### config.mk
export PLATFORM = asap7
export DESIGN_NAME = pipe_reg_chain
export DESIGN_NICKNAME = d
export VERILOG_FILES = /design/src/rtl/pipe_reg_chain.sv
export SDC_FILE = /design/constraint.sdc
export NUM_CORES = 1
export LEC_CHECK = 0
export BUFFER_PORTS_ARGS = -buffer_cell BUFx2_ASAP7_75t_R
export CAP_MARGIN = 40
export CORE_MARGIN = 1
export CORE_UTILIZATION = 49
export CORNER = BC
export CTS_CLUSTER_DIAMETER = 30
export DETAILED_ROUTE_END_ITERATION = 7
export PLACE_DENSITY_LB_ADDON = 0.3
export SETUP_SLACK_MARGIN = 30.0
export SYNTH_ARGS = -nofsm -noshare
export SYNTH_HDL_FRONTEND = slang
export SYNTH_SLANG_ARGS = --single-unit
### constraint.sdc
# times in ps, capacitances in fF
create_clock -name clk -period 231 [get_ports clk]
set_input_delay 46.2 -clock clk [delete_from_list [all_inputs] [get_ports clk]]
set_output_delay 46.2 -clock clk [all_outputs]
set_load 2 [all_outputs]
### src/rtl/pipe_reg_chain.sv
// pipe_reg_chain: parametrised pipeline register chain with per-stage valid,
// stall and flush control, and an optional bubble-collapse mode.
//
// Every stage register updates on the falling edge of clk. rst is
// synchronous and active-high.
//
// Parameters:
//   WIDTH    - data width in bits
//   DEPTH    - number of register stages
//   RST_VAL  - value loaded into every data stage on reset/flush
//   COLLAPSE - 0: lock-step chain, 1: bubbles absorb upstream entries while stalled
//
// Ports:
//   clk       - clock (falling-edge active)
//   rst       - synchronous active-high reset
//   in_data   - data into stage 0
//   in_valid  - in_data qualifies an entry
//   in_ready  - entry accepted on this edge when in_valid & in_ready (combinational)
//   stall     - downstream cannot consume the last stage
//   flush     - discard all entries
//   out_data  - last-stage data (registered)
//   out_valid - last-stage valid (registered)
//   count     - number of valid stages (registered)
module pipe_reg_chain #(
    parameter int               WIDTH    = 16,
    parameter int               DEPTH    = 1,
    parameter logic [WIDTH-1:0] RST_VAL  = {WIDTH{1'b0}},
    parameter bit               COLLAPSE = 1'b0
) (
    input  logic                       clk,
    input  logic                       rst,
    input  logic [WIDTH-1:0]           in_data,
    input  logic                       in_valid,
    output logic                       in_ready,
    input  logic                       stall,
    input  logic                       flush,
    output logic [WIDTH-1:0]           out_data,
    output logic                       out_valid,
    output logic [$clog2(DEPTH+1)-1:0] count
);

    localparam int CW = $clog2(DEPTH + 1);

    logic [DEPTH-1:0] v_r;
    logic [WIDTH-1:0] data_r [DEPTH];
    logic [CW-1:0]    count_r;

    logic [DEPTH-1:0] adv_s;
    logic [DEPTH-1:0] load_s;
    logic [DEPTH-1:0] nxt_v_s;
    logic [WIDTH-1:0] nxt_data_s [DEPTH];
    logic             in_ready_s;
    logic             accept_s;

    // Number of set bits in a stage-valid vector.
    function automatic logic [CW-1:0] popcount(input logic [DEPTH-1:0] vec);
        logic [CW-1:0] acc;
        acc = {CW{1'b0}};
        for (int i = 0; i < DEPTH; i++) begin
            if (vec[i]) begin
                acc = acc + CW'(1'b1);
            end else begin
                acc = acc;
            end
        end
        return acc;
    endfunction

    // Advance/load chain: adv_s[i] means the content of stage i moves downstream
    // this edge; load_s[i] means stage i takes its upstream neighbour's content.
    always_comb begin
        adv_s             = {DEPTH{1'b0}};
        load_s            = {DEPTH{1'b0}};
        adv_s[DEPTH-1]    = ~stall;
        for (int i = DEPTH - 2; i >= 0; i--) begin
            if (COLLAPSE) begin
                adv_s[i] = ~v_r[i+1] | adv_s[i+1];
            end else begin
                adv_s[i] = ~stall;
            end
        end
        // In collapse mode an empty stage can always be refilled, even when
        // nothing downstream of it moves; in lock-step mode only !stall moves.
        for (int i = 0; i < DEPTH; i++) begin
            if (COLLAPSE) begin
                load_s[i] = ~v_r[i] | adv_s[i];
            end else begin
                load_s[i] = ~stall;
            end
        end
    end

    // Input handshake: stage 0 accepts whenever it loads, never during flush.
    always_comb begin
        in_ready_s = load_s[0] & ~flush;
        accept_s   = in_valid & in_ready_s;
    end

    // Next-state valid and data for every stage; data holds when a bubble arrives.
    always_comb begin
        nxt_v_s = v_r;
        for (int i = 0; i < DEPTH; i++) begin
            nxt_data_s[i] = data_r[i];
        end
        if (load_s[0]) begin
            nxt_v_s[0] = accept_s;
            if (accept_s) begin
                nxt_data_s[0] = in_data;
            end else begin
                nxt_data_s[0] = data_r[0];
            end
        end else begin
            nxt_v_s[0]    = v_r[0];
            nxt_data_s[0] = data_r[0];
        end
        for (int i = 1; i < DEPTH; i++) begin
            if (load_s[i]) begin
                nxt_v_s[i] = v_r[i-1];
                if (v_r[i-1]) begin
                    nxt_data_s[i] = data_r[i-1];
                end else begin
                    nxt_data_s[i] = data_r[i];
                end
            end else begin
                nxt_v_s[i]    = v_r[i];
                nxt_data_s[i] = data_r[i];
            end
        end
    end

    // Stage registers and occupancy count; reset and flush share one clear path.
    always_ff @(negedge clk) begin
        if (rst || flush) begin
            v_r     <= {DEPTH{1'b0}};
            count_r <= {CW{1'b0}};
            for (int i = 0; i < DEPTH; i++) begin
                data_r[i] <= RST_VAL;
            end
        end else begin
            v_r     <= nxt_v_s;
            count_r <= popcount(nxt_v_s);
            for (int i = 0; i < DEPTH; i++) begin
                data_r[i] <= nxt_data_s[i];
            end
        end
    end

    // Output mapping: all outputs except in_ready come straight from registers.
    always_comb begin
        in_ready  = in_ready_s;
        out_data  = data_r[DEPTH-1];
        out_valid = v_r[DEPTH-1];
        count     = count_r;
    end

endmodule
==> results of run 1 <==
[stage by stage]
| stage | worst slack (ps) | total power [mW] |
|---|---|---|
| after floorplan | -8.04 | 0.145 |
| after global placement | -28.2 | 0.158 |
| after detailed placement | -28.7 | 0.158 |
| after CTS | -30.9 | 0.223 |
| after global routing | -36.3 | 0.230 |
| final | -32.1 | 0.224 |
[worst min-delay path, stage by stage, from the launching register on]
cell and delay, ps:
DFFLQNx1 38, INVx1 8, OA211x2 19
[layer usage]
layer  vias to the layer above  global-route usage  wire, microns
M1                         365                   -              -
M6                           0                   0              0
M7                           -                   0              0
M4                          27              0.0327             27
M2                         486               0.140             84
M3                          71               0.141            116
M5                           0              0.0477             22
[cells by family (layout without fill, tap and decap cells)]
family,after synthesis,in the layout,share of synthesized area
AOI/OAI and AO/OA,17,17,0.190
and+or+nand+nor,20,21,0.175
DFF,17,17,0.480
buffers and inverters,24,76,0.155
[cell type report]
cell class	count	area share
Inverter	18	0.0717
Multi-Input combinational cell	38	0.239
Sequential cell	17	0.297
Clock buffer	4	0.0175
Timing Repair Buffer	54	0.319
Tap cell	32	0.0559
[flip-flops by register name, indices dropped and copies added (netlist names)]
name       count
data_r        16
out_valid      1
[power breakdown]
| part | leakage [nW] | internal, mW | switching (mW) |
|---|---|---|---|
| clock network | 0.174 | 0.0232 | 0.0352 |
| registers | 2.79 | 0.114 | 0.00109 |
| logic | 8.53 | 0.0302 | 0.0211 |
| total | 11.5 | 0.167 | 0.0574 |
[how the worst max path moves through the flow]
stage,start,endpoint
after floorplan,stall,data_r[0][1]
after global placement,in_valid,data_r[0][4]
after detailed placement,in_valid,data_r[0][4]
after CTS,data_r[0][13],out_data[13]
after global routing,data_r[0][13],out_data[13]
final,data_r[0][13],out_data[13]
[synthesized netlist by cell type (all sizes together)]
master,number,area [sq um]
OA211,16,1.87
AND2,1,0.0875
INV,18,0.816
NOR2,3,0.321
OR3,16,1.40
DFFLQN,17,4.96
OA21,1,0.102
BUF,6,0.787
[placed cells by master (no fill, tap or decap)]
cell type   count
BUFx3          28
BUFx2          23
DFFLQNx1       17
INVx1          16
OR3x1          16
OA211x2        16
BUFx12f         4
NOR2x2          3
BUFx6f          3
INVx2           1
NOR2x1          1
CKINVDCx16      1
AND2x2          1
OA21x2          1
[what timing repair did]
| item | CTS | global route |
|---|---|---|
| setup buffers | 5 | 3 |
| resized for setup | 35 | 0 |
| pin swaps | 7 | 5 |
| setup endpoints to repair | 35 | 34 |
| gates cloned | 2 | 0 |
==> impl_metrics.yaml, run 1 <==
clock_tree:
  clock_latency_ps: 33
  tritoncts: "built"
  cts_buffers: 3
  clock_sinks: 17
  htreeDepth: 1
  cts-root-buf: "BUFx2"
  holdBufCountCts: 0
  path_clk_slew_ps: 19
  cts_buffer_depth: 2
final_layout:
  n_antenna_cell: 0
  postLayoutCoreUtil: 0.851
  final_cells: 163
  drive_gt1_frac: 0.618
  synthToLayoutAreaGrowth_pct: 61.4
  multiInputGateArea_sq_um: 3.98
  fillCellCount: 81
  final_area_sq_um: 16.7
  ff_latch_area_sq_um: 4.96
  nNetsFinal: 153
placement:
  numPortBuffers: 39
  placed_area_sq_um: 14.4
  hpwl_microns: 172
  gp_congestion: 0.512
  dp_cells: 149
die:
  pin_count: 40
  row_count: 16
  fp.dieW_microns: 6.59
  die_area_sq_um: 43.5
  core_sq_um: 19.6
  dieHeight_microns: 6.59
  start_util: 0.528
timing:
  fin_tns_setup_ps: -524
  slew_headroom: 0.923
  hold_violations: 0
  setup_violations: 18
  tightest_slew_ps: 24.6
  whs_ps: 52.5
  rsz0062_at_grt: "yes"
  final.setup_skew_ps: 0
  drv_slew: 0
  fin_ws_ps: -32.1
synthesis:
  synth.cell_area_sq_um: 10.3
  yosysWarnings: 1
  synth-seq-cells: 17
  yosysSeqAreaShare: 0.480
  synth.avg_cell_area_sq_um: 0.133
  syn_inst: 78
  syn_nets: 99
  yosys.cell_types.count: 13
drt:
  via_per_inst: 5.82
  drtPass1Iterations: 2
  ant_nets: 0
  drtIter0Drc: 24
  routed_wl_microns: 250
  drc_errors: 0
  wire_per_inst_microns: 1.53
  vias: 949
grt:
  grt_overflow: 0
  grt_pass1_vias: 974
  grt_max_degree: 19
  grt_use_total: 0.0733
  grt_pass1_wl_microns: 396
setup_path:
  worst_path_max_delay_cell: "DFFLQNx1"
  critPathMaxFanout: 2
  rrSetupSlack_ps: 132
  cp.arrival_ps: 217
  crit_buf_inv: 2
  start_kind: "flip-flop"
  r2r_start: "data_r[0][8]"
  cpLargestDelayFamily: "flip-flops"
  max_stage_delay_ps: 42
  critPathKind: "reg -> out"
  r2r-end: "data_r[0][8]"
  critical_path.cell_chain: "INVx1, BUFx3"
  end_kind: "primary output"
  crit_required_ps: 185
  crit_cells: 2
  r2r_cells: 4
min_path:
  min_from: "data_r[0][7]"
  min_to: "data_r[0][7]"
  hp-class: "reg -> reg"
  holdPathStages: 2
outcome:
  violations: "setup timing"
  status: "finished, violations left"
job:
  maxCapViolCount: 0
power:
  leakagePower_nw: 11.5
  p_per_area_nw_per_um2: 13500
  max-vdd-ir-drop_v: 0.00547
Note: power is estimated with default switching activity, not from simulation.
==> run 2, diff against run 1 <==
--- a/config.mk
+++ b/config.mk
@@ -5,10 +5,11 @@
 export SDC_FILE = /design/constraint.sdc
 export NUM_CORES = 1
 export LEC_CHECK = 0
+export ABC_AREA = 1
 export BUFFER_PORTS_ARGS = -buffer_cell BUFx2_ASAP7_75t_R
 export CAP_MARGIN = 40
 export CORE_MARGIN = 1
-export CORE_UTILIZATION = 49
+export CORE_UTILIZATION = 53
 export CORNER = BC
 export CTS_CLUSTER_DIAMETER = 30
 export DETAILED_ROUTE_END_ITERATION = 7
==> run 2 against run 1 <==
- the flow now stops in global routing (5_1_grt)
- synthesized area grew 35%
- synthesized cell count up 27%
==> impl_metrics.yaml, run 2 <==
die:
  fp.dieW_microns: 7.14
  start_util: 0.567
  row_count: 18
  pin_count: 40
  dieHeight_microns: 7.14
placement:
  hpwl_microns: 216
  numPortBuffers: 39
  placed_area_sq_um: 18.2
  gp_congestion: 0.492
  dp_slack_ps: -21.2
synthesis:
  yosysWarnings: 1
  yosysTopAreaCell: "DFFLQNx1"
  synth_area_leaders: "DFFLQNx1 (35%), NAND3x1 (18%), AOI21x1 (14%)"
  syn_nets: 120
  synth_compound_area_frac: 0.275
  synth-seq-cells: 17
  synth_most_common_cell: "INVx1"
  synth_comb_area_leader: "compound AO/OA/AOI/OAI gates"
  synth_xor_area_frac: 0
  synthArstFlopShare: 0
  synth_top_area_share: 0.355
  synth.avg_cell_area_sq_um: 0.141
  yosys.cell_types.count: 14
  yosys.area_share.adder: 0
  yosysSeqAreaShare: 0.355
  synth_common_cells: "INVx1 (19), AOI21x1 (17), DFFLQNx1 (17), NAND3x1 (16), OAI21x1 (16)"
  syn_inst: 99
  ys.flop_type: "DFFLQNx1"
  yosys.area_share.simple: 0.223
  synth.cell_area_sq_um: 14.0
clock_tree:
  clock_sinks: 17
  htreeDepth: 1
  cts_buffer_depth: 2
  cts-root-buf: "BUFx2"
  cts_buffers: 3
grt:
  grt_max_degree: 17
timing:
  worstEpCategory: "output port"
  worst_endpoint: "out_data[14]"
outcome:
  status: "did not finish"
  failing_step: "global routing (5_1_grt)"
  firstError: "[ERROR DPL-0033] detailed placement checks failed during check placement."
-- run 2: cell types whose count changed after synthesis, sizes merged --
cell   delta
AOI21    +17
NAND3    +16
OA211    -16
OAI21    +16
OR3      -16
NAND2     +3
BUF       +2
INV       +2
NOR2      -2
AND2      -1
OA21      -1
OR2       +1
-- run 2: metrics by stage --
| step | utilization | hold WS (ps) | setup TNS (ps) | instances |
|---|---|---|---|---|
| after floorplan | - | 53.1 | -26.3 | 99 |
| after global placement | 0.737 | 50.1 | -261 | 175 |
| after detailed placement | 0.737 | 50.5 | -294 | 175 |
| after CTS | 0.915 | 49.8 | -530 | 197 |
-- run 2: kinds of logic after synthesis --
group           Yosys count
simple gates             21
compound gates           33
flops                    17
buf+inv                  28
-- run 2: what timing repair did --
| action | CTS |
|---|---|
| setup buffers | 16 |
| endpoints found under the setup margin | 35 |
| hold buffers | 0 |
| resized for setup | 45 |
| gates cloned | 2 |
| pin swaps | 19 |
==> run 3, diff against run 2 <==
--- a/config.mk
+++ b/config.mk
@@ -8,13 +8,11 @@
 export ABC_AREA = 1
 export BUFFER_PORTS_ARGS = -buffer_cell BUFx2_ASAP7_75t_R
 export CAP_MARGIN = 40
-export CORE_MARGIN = 1
-export CORE_UTILIZATION = 53
+export CORE_AREA = 1 1 9.1 9.3
 export CORNER = BC
-export CTS_CLUSTER_DIAMETER = 30
 export DETAILED_ROUTE_END_ITERATION = 7
-export PLACE_DENSITY_LB_ADDON = 0.3
-export SETUP_SLACK_MARGIN = 30.0
+export DIE_AREA = 0 0 10.1 10.3
+export PLACE_DENSITY_LB_ADDON = 0.15
 export SYNTH_ARGS = -nofsm -noshare
 export SYNTH_HDL_FRONTEND = slang
 export SYNTH_SLANG_ARGS = --single-unit
==> run 3 against run 2 <==
- the flow now finishes, with violations (setup timing)
- synthesized cell count unchanged
- synthesized area unchanged
==> impl_metrics.yaml, run 3 <==
outcome:
  status: "finished, violations left"
  violations: "setup timing"
setup_path:
  r2r_start: "data_r[0][5]"
  crit_required_ps: 185
  cp.arrival_ps: 216
  rrSetupSlack_ps: 128
  end_kind: "primary output"
  start_kind: "flip-flop"
  critPathMaxFanout: 3
  critPathKind: "reg -> out"
  r2r_cells: 6
  r2r-end: "data_r[0][5]"
clock_tree:
  path_clk_slew_ps: 20
  cts_buffer_depth: 2
  tritoncts: "built"
  clock_latency_ps: 33
  htreeDepth: 1
  holdBufCountCts: 0
  clock_sinks: 17
  cts_buffers: 3
  cts-root-buf: "BUFx2"
grt:
  grt_max_degree: 17
  grt_use_total: 0.0392
  grt_overflow: 0
  grt_pass1_wl_microns: 513
  grt_pass1_vias: 1124
drt:
  ant_nets: 0
  wire_per_inst_microns: 1.34
  drtIter0Drc: 5
  drt-m2-wl_microns: 116
  wl_m4_microns: 40
  routed_wl_microns: 310
  via_per_inst: 4.75
  drc_errors: 0
  routed-wl-m3_microns: 140
  vias: 1097
  drtPass1Iterations: 4
synthesis:
  syn_nets: 120
  synth_common_cells: "INVx1 (19), AOI21x1 (17), DFFLQNx1 (17), NAND3x1 (16), OAI21x1 (16)"
  ys.flop_type: "DFFLQNx1"
  yosysSeqAreaShare: 0.355
  synth-seq-cells: 17
  synth.cell_area_sq_um: 14.0
  synth_top_area_share: 0.355
  yosys.cell_types.count: 14
  yosysTopAreaCell: "DFFLQNx1"
  yosysWarnings: 1
  synth_area_leaders: "DFFLQNx1 (35%), NAND3x1 (18%), AOI21x1 (14%)"
  syn_inst: 99
  synthArstFlopShare: 0
  synth.avg_cell_area_sq_um: 0.141
  synth_most_common_cell: "INVx1"
timing:
  tightest_slew_ps: 31.0
  final.setup_skew_ps: 0
  slew_headroom: 0.903
  rsz0062_at_grt: "yes"
  fin_ws_ps: -31.2
  hold_violations: 0
  setup_violations: 18
  drv_slew: 0
  fin_tns_setup_ps: -524
power:
  max-vdd-ir-drop_v: 0.00331
  p_per_area_nw_per_um2: 10200
  leakagePower_nw: 14.7
die:
  dieHeight_microns: 10.3
  pin_count: 40
  start_util: 0.215
  row_count: 30
  die_area_sq_um: 104
  core_sq_um: 65.2
  fp.dieW_microns: 10.1
final_layout:
  final_common_cell: "BUFx3"
  largest_reg_flops: 16
  final_cell_mix: "BUFx3 (47), BUFx2 (25), AOI21x1 (17), DFFLQNx1 (17)"
  drive_gt1_frac: 0.526
  synthToLayoutAreaGrowth_pct: 56.0
  postLayoutCoreUtil: 0.335
  largest-register: "data_r"
  nNetsFinal: 193
  n_antenna_cell: 0
min_path:
  min_to: "data_r[0][15]"
  min_from: "data_r[0][15]"
  holdPathStages: 4
  hp-class: "reg -> reg"
placement:
  numPortBuffers: 39
  hpwl_microns: 240
  gp_congestion: 0.508
job:
  maxCapViolCount: 0
-- run 3: cell counts after synthesis --
Identical to the previous run, type by type.
-- run 3: worst max-delay path by stage --
stage / from / to / slack (ps) / cells past startpoint
finish: out_valid / out_valid / -31 / 2
detailed placement: stall / data_r[0][2] / -12 / 5
global route: out_valid / out_valid / -36 / 2
floorplan: stall / data_r[0][1] / -4 / 4
CTS: out_valid / out_valid / -33 / 2
global placement: stall / data_r[0][5] / -11 / 5
-- run 3: layer usage --
layer	global-route usage	share of wire	vias up
M3	0.0743	0.45	52
M4	0.0287	0.13	15
M7	0	0	-
M1	-	-	461
M6	0	0	0
M2	0.0759	0.37	569
M5	0.0139	0.039	0
-- run 3: cell families (layout without fill, tap and decap cells) --
group / count (synthesis) / count (layout) / synth area share
compound gates: 33 / 33 / 0.275
buf+inv: 28 / 100 / 0.147
simple gates: 21 / 21 / 0.223
flops: 17 / 17 / 0.355
-- run 3: final cells by class --
cell class | count | area, sq um
Inverter | 20 | 1.04
Fill cell | 335 | 43.4
Sequential cell | 17 | 4.96
Timing Repair Buffer | 76 | 6.81
Multi-Input combinational cell | 54 | 6.97
Tap cell | 60 | 1.75
Clock buffer | 4 | 0.292
-- run 3: power breakdown --
part           switching (mW)  total, mW  internal [mW]
clock network          0.0363     0.0595         0.0232
logic                  0.0289     0.0515         0.0226
registers            0.000512      0.112          0.111
-- run 3: worst max-delay path: stages, from the launching register on --
cell and delay (ps):
DFFLQNx1 43, INVx2 9, BUFx3 14
-- run 3: timing repair --
item	in CTS	in global routing
gates cloned	0	0
endpoints found under the hold margin	0	0
setup buffers	13	7
gates resized for setup	20	2
endpoints found under the setup margin	18	18
-- run 3: per-stage QoR --
stage	hold WS, ps	instances	area, sq um	total power, mW	setup WS (ps)
after detailed placement	51.6	207	19.4	0.164	-12.3
after global placement	51.0	207	19.4	0.164	-10.9
final	59.9	231	21.8	0.223	-31.2
after global routing	62.6	231	21.8	0.229	-35.5
after floorplan	56.1	99	14.3	0.148	-4.17
after CTS	50.5	224	21.2	0.224	-33.2
==> run 4, diff against run 3 <==
--- a/config.mk
+++ b/config.mk
@@ -12,6 +12,7 @@
 export CORNER = BC
 export DETAILED_ROUTE_END_ITERATION = 7
 export DIE_AREA = 0 0 10.1 10.3
+export MAX_ROUTING_LAYER = M5
 export PLACE_DENSITY_LB_ADDON = 0.15
 export SYNTH_ARGS = -nofsm -noshare
 export SYNTH_HDL_FRONTEND = slang
==> run 4 against run 3 <==
- the run still ends with setup timing unresolved
- cell area up 0.74%
- total power rose by 0.16%
- combinational power is 0.8% higher
- largest power group unchanged
==> impl_metrics.yaml, run 4 (synthesized netlist as in run 3, its figures left out) <==
setup_path:
  crit_required_ps: 185
  cp.arrival_ps: 216
  worst_path_max_delay_cell: "DFFLQNx1"
  start_kind: "flip-flop"
  max_stage_delay_ps: 43
  critical_path.cell_chain: "INVx2, BUFx3"
  critPathMaxFanout: 3
  end_kind: "primary output"
  critPathKind: "reg -> out"
final_layout:
  final_area_sq_um: 22.0
  largest-register: "data_r"
  final_common_cell: "BUFx3"
  final_cells: 233
  drive_gt1_frac: 0.526
  nNetsFinal: 195
  largest_reg_flops: 16
  n_antenna_cell: 0
  synthToLayoutAreaGrowth_pct: 57.1
  final_cell_mix: "BUFx3 (49), BUFx2 (25), AOI21x1 (17), DFFLQNx1 (17)"
power:
  switching_share: 0.295
  p_switching_mw: 0.0658
  leakagePower_nw: 14.9
  clkPwrFrac: 0.267
  max-vdd-ir-drop_v: 0.00297
  p_int_mw: 0.157
  pwr-share-seq: 0.501
  combPwrFrac: 0.232
  p_per_area_nw_per_um2: 10200
die:
  core_sq_um: 65.2
  row_count: 30
  fp.dieW_microns: 10.1
  die_area_sq_um: 104
  start_util: 0.215
  dieHeight_microns: 10.3
  pin_count: 40
placement:
  dp_cells: 207
  numPortBuffers: 39
  gp_congestion: 0.537
  placed_area_sq_um: 19.4
  hpwl_microns: 241
drt:
  routed_wl_microns: 311
  via_per_inst: 4.75
  drtPass1Iterations: 2
  vias: 1107
  ant_nets: 0
  wl_m4_microns: 28
  drtIter0Drc: 8
  wire_per_inst_microns: 1.33
  drc_errors: 0
  routed-wl-m3_microns: 139
  drt-m2-wl_microns: 128
clock_tree:
  cts_buffer_depth: 2
  path_clk_slew_ps: 20
  holdBufCountCts: 0
  clock_latency_ps: 33
  tritoncts: "built"
  clock_sinks: 17
  cts_buffers: 3
  htreeDepth: 1
  cts-root-buf: "BUFx2"
job:
  maxCapViolCount: 0
timing:
  fin_ws_ps: -31.1
  final.setup_skew_ps: 0
  rsz0062_at_grt: "yes"
  slew_headroom: 0.901
  tightest_slew_ps: 31.6
  drv_slew: 0
  hold_violations: 0
  setup_violations: 18
  whs_ps: 60.1
outcome:
  status: "finished, violations left"
  violations: "setup timing"
min_path:
  hp-class: "reg -> reg"
grt:
  grt_overflow: 0
  grt_pass1_vias: 1122
  grt_pass1_wl_microns: 514
  grt_max_degree: 17
  grt_use_total: 0.0511
## run 4: changes by cell type in the layout (fill, tap and decap cells not counted), sizes merged
cell and change:
BUF +2
## run 4: repair_timing
action	in CTS	in global routing
resized for setup	21	0
pin swaps	0	0
endpoints found under the setup margin	18	18
endpoints found under the hold margin	0	0
setup buffers	14	8
## run 4: per-layer routing
layer	vias up	part of all wire	track usage
M6	0	0	-
M3	46	0.45	0.0743
M1	465	-	-
M4	17	0.090	0.0239
M2	579	0.41	0.0794
M7	-	0	-
M5	0	0.048	0.0151
## run 4: power by group through the flow
stage                     clock, mW  sequential [mW]  combinational, mW
after global placement            0            0.116             0.0485
final                        0.0595            0.112             0.0519
after global routing         0.0638            0.112             0.0540
after floorplan                   0            0.116             0.0324
after CTS                    0.0613            0.112             0.0514
after detailed placement          0            0.116             0.0487
## run 4: final timing paths
path | start | end | slack (ps) | cells past startpoint
setup / recovery | out_valid | out_valid | -31 | 2
hold / removal | data_r[0][15] | data_r[0][15] | 60 | 4
setup reg to reg | data_r[0][0] | data_r[0][0] | 126 | 6
hold reg to reg | data_r[0][15] | data_r[0][15] | 60 | 4
## run 4: critical path: cells and delay by family (launching register included)
family	cells	cell delay, ps
buf+inv	2	23
flops	1	43
## run 4: area by class of cell
class                      instances  area [sq um]
clock buffer                       4         0.292
fill                             335          43.2
inverter                          20          1.02
multi-input combinational         54          6.97
sequential                        17          4.96
tap                               60          1.75
timing repair buffer              78          6.98
## run 4: through the flow
stage                     TNS, ps  utilization  power [mW]  worst slack (ps)
final                        -527        0.337       0.223             -31.1
after global routing         -610        0.337       0.230             -35.8
after CTS                    -552        0.326       0.224             -33.2
after detailed placement     -186        0.298       0.165             -12.2
after global placement       -172        0.298       0.164             -11.0
after floorplan             -34.2            -       0.148             -4.17
